File: config.mk
export PLATFORM = ihp-sg13g2
export DESIGN_NAME = cam_array_flat
export DESIGN_NICKNAME = d
export VERILOG_FILES = /design/src/rtl/cam_array_if.sv /design/src/rtl/cam_array.sv /design/src/flat_wrapper.sv
export SDC_FILE = /design/constraint.sdc
export NUM_CORES = 2
export LEC_CHECK = 0
export BUFFER_PORTS_ARGS = -buffer_cell sg13g2_buf_2
export CELL_PAD_IN_SITES_DETAIL_PLACEMENT = 2
export CELL_PAD_IN_SITES_GLOBAL_PLACEMENT = 2
export CORE_MARGIN = 20
export CORE_UTILIZATION = 40
export CTS_CLUSTER_DIAMETER = 50
export DETAILED_ROUTE_END_ITERATION = 10
export PLACE_DENSITY = 0.77
export SETUP_SLACK_MARGIN = 0.3
export SYNTH_ARGS = -nofsm -noshare
export SYNTH_HDL_FRONTEND = slang
export SYNTH_SLANG_ARGS = --single-unit
File: constraint.sdc
create_clock -name clk_i -period 3.6 [get_ports clk_i]
set_clock_uncertainty 0.15 [all_clocks]
set_input_delay 0 -clock clk_i [delete_from_list [all_inputs] [get_ports clk_i]]
set_output_delay 0 -clock clk_i [all_outputs]
set_load 0.1 [all_outputs]
File: src/rtl/cam_array_if.sv
// Request/response bundle between the command decoder and the CAM array.
interface cam_array_if #(
  parameter int WIDTH      = 32,
  parameter int ADDR_WIDTH = 5
);
  logic                  read_enable_i;
  logic [ADDR_WIDTH-1:0] read_index_i;
  logic                  write_enable_i;
  logic [ADDR_WIDTH-1:0] write_index_i;
  logic [WIDTH-1:0]      write_data_i;
  logic                  search_enable_i;
  logic [WIDTH-1:0]      search_data_i;
  logic                  read_valid_o;
  logic [WIDTH-1:0]      read_data_o;
  logic                  read_hit_o;
  logic                  search_valid_o;
  logic                  search_hit_o;
  logic                  search_multi_o;
  logic [ADDR_WIDTH-1:0] search_index_o;
  logic                  drop_o;

  // Requester side: drives commands, receives results.
  modport master (
    output read_enable_i, read_index_i, write_enable_i, write_index_i, write_data_i,
           search_enable_i, search_data_i,
    input  read_valid_o, read_data_o, read_hit_o, search_valid_o, search_hit_o,
           search_multi_o, search_index_o, drop_o
  );

  // CAM side: receives commands, drives results.
  modport slave (
    input  read_enable_i, read_index_i, write_enable_i, write_index_i, write_data_i,
           search_enable_i, search_data_i,
    output read_valid_o, read_data_o, read_hit_o, search_valid_o, search_hit_o,
           search_multi_o, search_index_o, drop_o
  );
endinterface

File: src/rtl/cam_array.sv
// CAM storage and match engine: one read, write or search per cycle.
// Read data returns after one cycle; search results after a 2-stage pipeline.
module cam_array #(
  parameter int WIDTH      = 32,
  parameter int ADDR_WIDTH = 5
) (
  input logic        clk_i,
  input logic        reset_i,
  cam_array_if.slave cam_bus
);
  localparam int DEPTH = 2 ** ADDR_WIDTH;

  logic [WIDTH-1:0]      r_mem [DEPTH];
  logic [DEPTH-1:0]      r_valid;

  logic                  w_rd;
  logic                  w_wr;
  logic                  w_sr;
  logic                  w_drop;
  logic [DEPTH-1:0]      w_match;

  logic                  r_s1_valid;
  logic [DEPTH-1:0]      r_s1_match;
  logic                  w_hit;
  logic                  w_multi;
  logic [ADDR_WIDTH-1:0] w_index;

  logic                  r_read_valid;
  logic [WIDTH-1:0]      r_read_data;
  logic                  r_read_hit;
  logic                  r_search_valid;
  logic                  r_search_hit;
  logic                  r_search_multi;
  logic [ADDR_WIDTH-1:0] r_search_index;
  logic                  r_drop;

  // Fixed priority read > write > search; a drop is any second asserted request.
  always_comb begin
    w_rd   = cam_bus.read_enable_i;
    w_wr   = cam_bus.write_enable_i & ~cam_bus.read_enable_i;
    w_sr   = cam_bus.search_enable_i & ~cam_bus.read_enable_i & ~cam_bus.write_enable_i;
    w_drop = (cam_bus.read_enable_i & (cam_bus.write_enable_i | cam_bus.search_enable_i)) |
             (cam_bus.write_enable_i & cam_bus.search_enable_i);
  end

  // Entry data is not reset; only the valid bits matter after reset.
  always_ff @(posedge clk_i) begin
    if (!reset_i && w_wr) begin
      r_mem[cam_bus.write_index_i] <= cam_bus.write_data_i;
    end
  end

  // Valid bits: cleared by reset, set by an accepted write.
  always_ff @(posedge clk_i) begin
    if (reset_i) begin
      r_valid <= '0;
    end else if (w_wr) begin
      r_valid[cam_bus.write_index_i] <= 1'b1;
    end
  end

  // Parallel compare of the key against every valid entry.
  always_comb begin
    w_match = '0;
    for (int i = 0; i < DEPTH; i++) begin
      w_match[i] = r_valid[i] && (r_mem[i] == cam_bus.search_data_i);
    end
  end

  // Search stage 1: capture the match vector.
  always_ff @(posedge clk_i) begin
    if (reset_i) begin
      r_s1_valid <= 1'b0;
      r_s1_match <= '0;
    end else begin
      r_s1_valid <= w_sr;
      if (w_sr) begin
        r_s1_match <= w_match;
      end
    end
  end

  // Priority encode to the lowest set index; multi when more than one bit is set.
  always_comb begin
    w_index = '0;
    for (int i = DEPTH - 1; i >= 0; i--) begin
      if (r_s1_match[i]) begin
        w_index = ADDR_WIDTH'(i);
      end
    end
    w_hit   = |r_s1_match;
    w_multi = |(r_s1_match & (r_s1_match - DEPTH'(1)));
  end

  // Search stage 2: register the encoded result; fields hold between results.
  always_ff @(posedge clk_i) begin
    if (reset_i) begin
      r_search_valid <= 1'b0;
      r_search_hit   <= 1'b0;
      r_search_multi <= 1'b0;
      r_search_index <= '0;
    end else begin
      r_search_valid <= r_s1_valid;
      if (r_s1_valid) begin
        r_search_hit   <= w_hit;
        r_search_multi <= w_multi;
        r_search_index <= w_index;
      end
    end
  end

  // Read response and drop flag, both one cycle after the request.
  always_ff @(posedge clk_i) begin
    if (reset_i) begin
      r_read_valid <= 1'b0;
      r_read_data  <= '0;
      r_read_hit   <= 1'b0;
      r_drop       <= 1'b0;
    end else begin
      r_read_valid <= w_rd;
      r_drop       <= w_drop;
      if (w_rd) begin
        r_read_data <= r_mem[cam_bus.read_index_i];
        r_read_hit  <= r_valid[cam_bus.read_index_i];
      end
    end
  end

  assign cam_bus.read_valid_o   = r_read_valid;
  assign cam_bus.read_data_o    = r_read_data;
  assign cam_bus.read_hit_o     = r_read_hit;
  assign cam_bus.search_valid_o = r_search_valid;
  assign cam_bus.search_hit_o   = r_search_hit;
  assign cam_bus.search_multi_o = r_search_multi;
  assign cam_bus.search_index_o = r_search_index;
  assign cam_bus.drop_o         = r_drop;
endmodule

File: src/flat_wrapper.sv
// flat-port wrapper written by rule: the top's interface ports become plain ports
module cam_array_flat 
#(
  parameter int WIDTH      = 32,
  parameter int ADDR_WIDTH = 5
)
  (clk_i, reset_i, cam_bus_read_enable_i, cam_bus_read_index_i, cam_bus_write_enable_i, cam_bus_write_index_i, cam_bus_write_data_i, cam_bus_search_enable_i, cam_bus_search_data_i, cam_bus_read_valid_o, cam_bus_read_data_o, cam_bus_read_hit_o, cam_bus_search_valid_o, cam_bus_search_hit_o, cam_bus_search_multi_o, cam_bus_search_index_o, cam_bus_drop_o);
  cam_array_if #(.WIDTH(WIDTH), .ADDR_WIDTH(ADDR_WIDTH)) cam_bus_i ();
  input logic clk_i;
  input logic reset_i;
  input wire logic [$bits(cam_bus_i.read_enable_i)-1:0] cam_bus_read_enable_i;
  input wire logic [$bits(cam_bus_i.read_index_i)-1:0] cam_bus_read_index_i;
  input wire logic [$bits(cam_bus_i.write_enable_i)-1:0] cam_bus_write_enable_i;
  input wire logic [$bits(cam_bus_i.write_index_i)-1:0] cam_bus_write_index_i;
  input wire logic [$bits(cam_bus_i.write_data_i)-1:0] cam_bus_write_data_i;
  input wire logic [$bits(cam_bus_i.search_enable_i)-1:0] cam_bus_search_enable_i;
  input wire logic [$bits(cam_bus_i.search_data_i)-1:0] cam_bus_search_data_i;
  output wire logic [$bits(cam_bus_i.read_valid_o)-1:0] cam_bus_read_valid_o;
  output wire logic [$bits(cam_bus_i.read_data_o)-1:0] cam_bus_read_data_o;
  output wire logic [$bits(cam_bus_i.read_hit_o)-1:0] cam_bus_read_hit_o;
  output wire logic [$bits(cam_bus_i.search_valid_o)-1:0] cam_bus_search_valid_o;
  output wire logic [$bits(cam_bus_i.search_hit_o)-1:0] cam_bus_search_hit_o;
  output wire logic [$bits(cam_bus_i.search_multi_o)-1:0] cam_bus_search_multi_o;
  output wire logic [$bits(cam_bus_i.search_index_o)-1:0] cam_bus_search_index_o;
  output wire logic [$bits(cam_bus_i.drop_o)-1:0] cam_bus_drop_o;
  assign cam_bus_i.read_enable_i = cam_bus_read_enable_i;
  assign cam_bus_i.read_index_i = cam_bus_read_index_i;
  assign cam_bus_i.write_enable_i = cam_bus_write_enable_i;
  assign cam_bus_i.write_index_i = cam_bus_write_index_i;
  assign cam_bus_i.write_data_i = cam_bus_write_data_i;
  assign cam_bus_i.search_enable_i = cam_bus_search_enable_i;
  assign cam_bus_i.search_data_i = cam_bus_search_data_i;
  assign cam_bus_read_valid_o = cam_bus_i.read_valid_o;
  assign cam_bus_read_data_o = cam_bus_i.read_data_o;
  assign cam_bus_read_hit_o = cam_bus_i.read_hit_o;
  assign cam_bus_search_valid_o = cam_bus_i.search_valid_o;
  assign cam_bus_search_hit_o = cam_bus_i.search_hit_o;
  assign cam_bus_search_multi_o = cam_bus_i.search_multi_o;
  assign cam_bus_search_index_o = cam_bus_i.search_index_o;
  assign cam_bus_drop_o = cam_bus_i.drop_o;
  cam_array #(.WIDTH(WIDTH), .ADDR_WIDTH(ADDR_WIDTH)) u_core (.clk_i(clk_i), .reset_i(reset_i), .cam_bus(cam_bus_i));
endmodule
==> results.yml <==
outcome:
  status: "finished with violations"
  failed_checks: "max-fanout violations"
global_route:
  antenna_found_initial: 11
  grt_usage: 0.1523
  grt_pass1_vias: 49350
  grt_max_degree: 17
  grt-ovfl-total: 0
  grt_pass1_wl_um: 539400
floorplanning:
  die_area_sq_um: 337000
  rows: 142
  tap_cells: 0
  initial_core_util: 0.4032
  die-height_um: 580.5
  dieWidth_um: 580.5
  fp.coreArea_sq_um: 289900
  ios: 122
clock_network:
  root_buffer: "buf_16"
  cts_buffers: 263
  cts_htree_levels: 5
  cts_buffer_depth: 4
  insertion_delay_ns: 0.46
  tritoncts: "done"
  cts_num_sinks: 1132
  cts_setup_buffers: 0
  path_clk_slew_ns: 0.02
finish:
  multi_input_area_sq_um: 54040
  layout.nets: 6760
  postLayoutCoreUtil: 0.4856
  fin_area_sq_um: 140800
  drive_above_1_share: 0.09265
  area_growth_pct: 20.45
  regArea_sq_um: 55460
  fillerInstances: 16730
synth:
  synth-seq-cells: 1132
  ys_dominant_reg_cell: "dfrbpq_1"
  synth_area_per_cell_sq_um: 23.48
  yosys-top-cells-area: "dfrbpq_1 (47%), mux2_1 (16%), mux4_1 (10%)"
  synth_area_sq_um: 116900
  synth_comb_area_leader: "multiplexers"
  yosys.area.top_type: "dfrbpq_1"
  synthMuxAreaShare: 0.2631
  synth.top_cell.area_share: 0.4745
  synth.most_common_cell: "dfrbpq_1"
  synth-xor-area-share: 0.1222
  synth_compound_area_frac: 0.02477
  synth.distinct_cells: 39
  synth-seq-area-share: 0.4745
  synth_cells: 4978
  yosysWarningCount: 1
  synth-simple-area-share: 0.05231
  synthTopCellsByCount: "dfrbpq_1 (1,132), mux2_1 (1,027), xnor2_1 (624), xor2_1 (360), mux4_1 (318)"
timing:
  worstMarginPinSlew_ns: 0.8478
  max-slew-margin-rel: 0.6619
  fin_setup_tns_ns: 0
  setup_viol: 0
  drv_fanout: 1
  fin_crit_ns: 2.896
  hold_viol_final: 0
  final_max_slew_viol_count: 0
  fin_crit_sh: 0.8046
  max_freq_ghz: 0.3453
  finalWorstSetupSlack_ns: 0.7036
  rsz0062_at_grt: "no"
route:
  drt_iter0_drc: 4364
  metal3_length_um: 183300
  via_per_inst: 6.994
  antenna_left: 0
  dr_wl_metal4_um: 22680
  drt_first_pass_iters: 5
  wl_per_cell_um: 59.57
  routed_wl_um: 408400
  metal2_length_um: 201400
  drc_errors: 0
  vias: 47950
worst_setup_path:
  end_kind: "flip-flop"
  start_kind: "primary input"
  critPathKind: "primary input to flip-flop"
  worstSetupEndpoint: "u_core.r_s1_match[9]"
  path_max_fanout: 8
  r2r_slack_ns: 1.08
  required_ns: 3.78
  worstRegToRegCells: 9
  crit_arrival_ns: 3.07
  r2r-end: "u_core.r_s1_match[9]"
  setup.worst_path.start: "cam_bus_search_data_i[30]"
  r2r-start: "u_core.r_mem[9][30]"
power_and_ir_drop:
  fin_total_pwr_uw: 41390
  leakage_uw: 10.23
  ir_drop_uv: 6845
  power_density_nw_per_um2: 294.0
placement:
  dp_hpwl_um: 324600
  dpl_cell_area_sq_um: 124000
  dp_slack_ns: 0.9872
  io_buffers: 121
  place.gp.congestion: 0.5566
hold_path:
  hold_class: "primary input to flip-flop"
flow_run:
  cap_violations: 0
-- worst max-delay path: stages --
cell           delay [ns]
dlygate4sd3_1        0.35
buf_2                0.23
buf_1                0.40
xor2_1               0.28
nor4_1               0.23
nand3_1              0.12
nor4_1               0.14
dlygate4sd3_1        0.42
a22oi_1              0.05
dlygate4sd3_1        0.41
nor2_1               0.05
dlygate4sd3_1        0.39
-- logic make-up (layout without fill, tap and decap cells) --
family,after synthesis,in the layout
AO/OA/AOI/OAI,294,294
AND/OR/NAND/NOR,615,615
multiplexers,1345,1345
XOR/XNOR,984,984
flip-flops,1132,1132
buffers and inverters,607,1352
other,1,1134
-- report_power, final --
part / switching [uW] / total, uW / internal (uW)
logic: 2160 / 3810 / 1660
clock network: 5470 / 18500 / 13000
registers: 752 / 19100 / 18300
total: 8380 / 41400 / 33000
-- layout make-up --
class | instances | area share
Sequential cell | 1132 | 0.3940
Clock buffer | 338 | 0.1030
Tie cell | 1132 | 0.05836
Antenna cell | 2 | 0.00007734
Timing Repair Buffer | 854 | 0.05264
Inverter | 60 | 0.002320
Clock inverter | 100 | 0.005671
Multi-Input combinational cell | 3238 | 0.3839
-- layout by cell type, fill, tap and decap left out, types with 59 or more instances in the layout --
| master | instances |
|---|---|
| inv_1 | 84 |
| buf_1 | 560 |
| nor4_1 | 141 |
| tiehi | 1132 |
| dlygate4sd3_1 | 88 |
| xnor2_1 | 624 |
| mux4_1 | 318 |
| buf_16 | 300 |
| a21oi_1 | 120 |
| mux2_1 | 1027 |
| xor2_1 | 360 |
| buf_2 | 202 |
| nand4_1 | 182 |
| dfrbpq_1 | 1132 |
| nor2_1 | 75 |
| nand2_1 | 59 |
| o21ai_1 | 97 |
-- flip-flops by register name, summed over array words and instances, names as in the netlist --
| name | cells |
|---|---|
| u_core.r_mem | 1024 |
| u_core.cam_bus.read_data_o | 32 |
| u_core.r_s1_match | 32 |
| u_core.r_valid | 32 |
| u_core.cam_bus.search_index_o | 5 |
| u_core.cam_bus.drop_o | 1 |
| u_core.cam_bus.read_hit_o | 1 |
| u_core.cam_bus.read_valid_o | 1 |
| u_core.cam_bus.search_hit_o | 1 |
| u_core.cam_bus.search_multi_o | 1 |
| u_core.cam_bus.search_valid_o | 1 |
| u_core.r_s1_valid | 1 |
-- repair_timing --
action	4_1_cts	5_1_grt
resized for setup	0	0
hold endpoints to repair	586	0
hold buffers	88	0
-- through the flow --
stage	hold slack [ns]	cells
2_1_floorplan	0.02289	6109
3_3_place_gp	0.08577	6328
3_5_place_dp	0.08822	6328
4_1_cts	0.0009421	6854
5_1_grt	0.007204	6854
6_report	0.09675	6856
-- per-layer routing --
layer	part of all wire	vias to the layer above	track usage
Metal5	0.0026	-	0.0007582
Metal4	0.056	56	0.01085
Metal3	0.45	1910	0.2471
Metal2	0.49	24450	0.3616
Metal1	-	21540	-
-- worst min-delay path by stage --
stage / cells past startpoint / startpoint / end / slack (ns)
after floorplan: 2 / reset_i / u_core.r_valid[16] / 0.02
after global placement: 2 / cam_bus_write_data_i[1] / u_core.r_mem[23][1] / 0.09
after detailed placement: 2 / cam_bus_write_data_i[1] / u_core.r_mem[23][1] / 0.09
after CTS: 6 / cam_bus_search_data_i[8] / u_core.r_s1_match[6] / 0.0009
after global routing: 3 / cam_bus_write_data_i[30] / u_core.r_mem[11][30] / 0.007
final: 3 / cam_bus_write_data_i[3] / u_core.r_mem[23][3] / 0.1
Power figures use the tool's default switching activity.
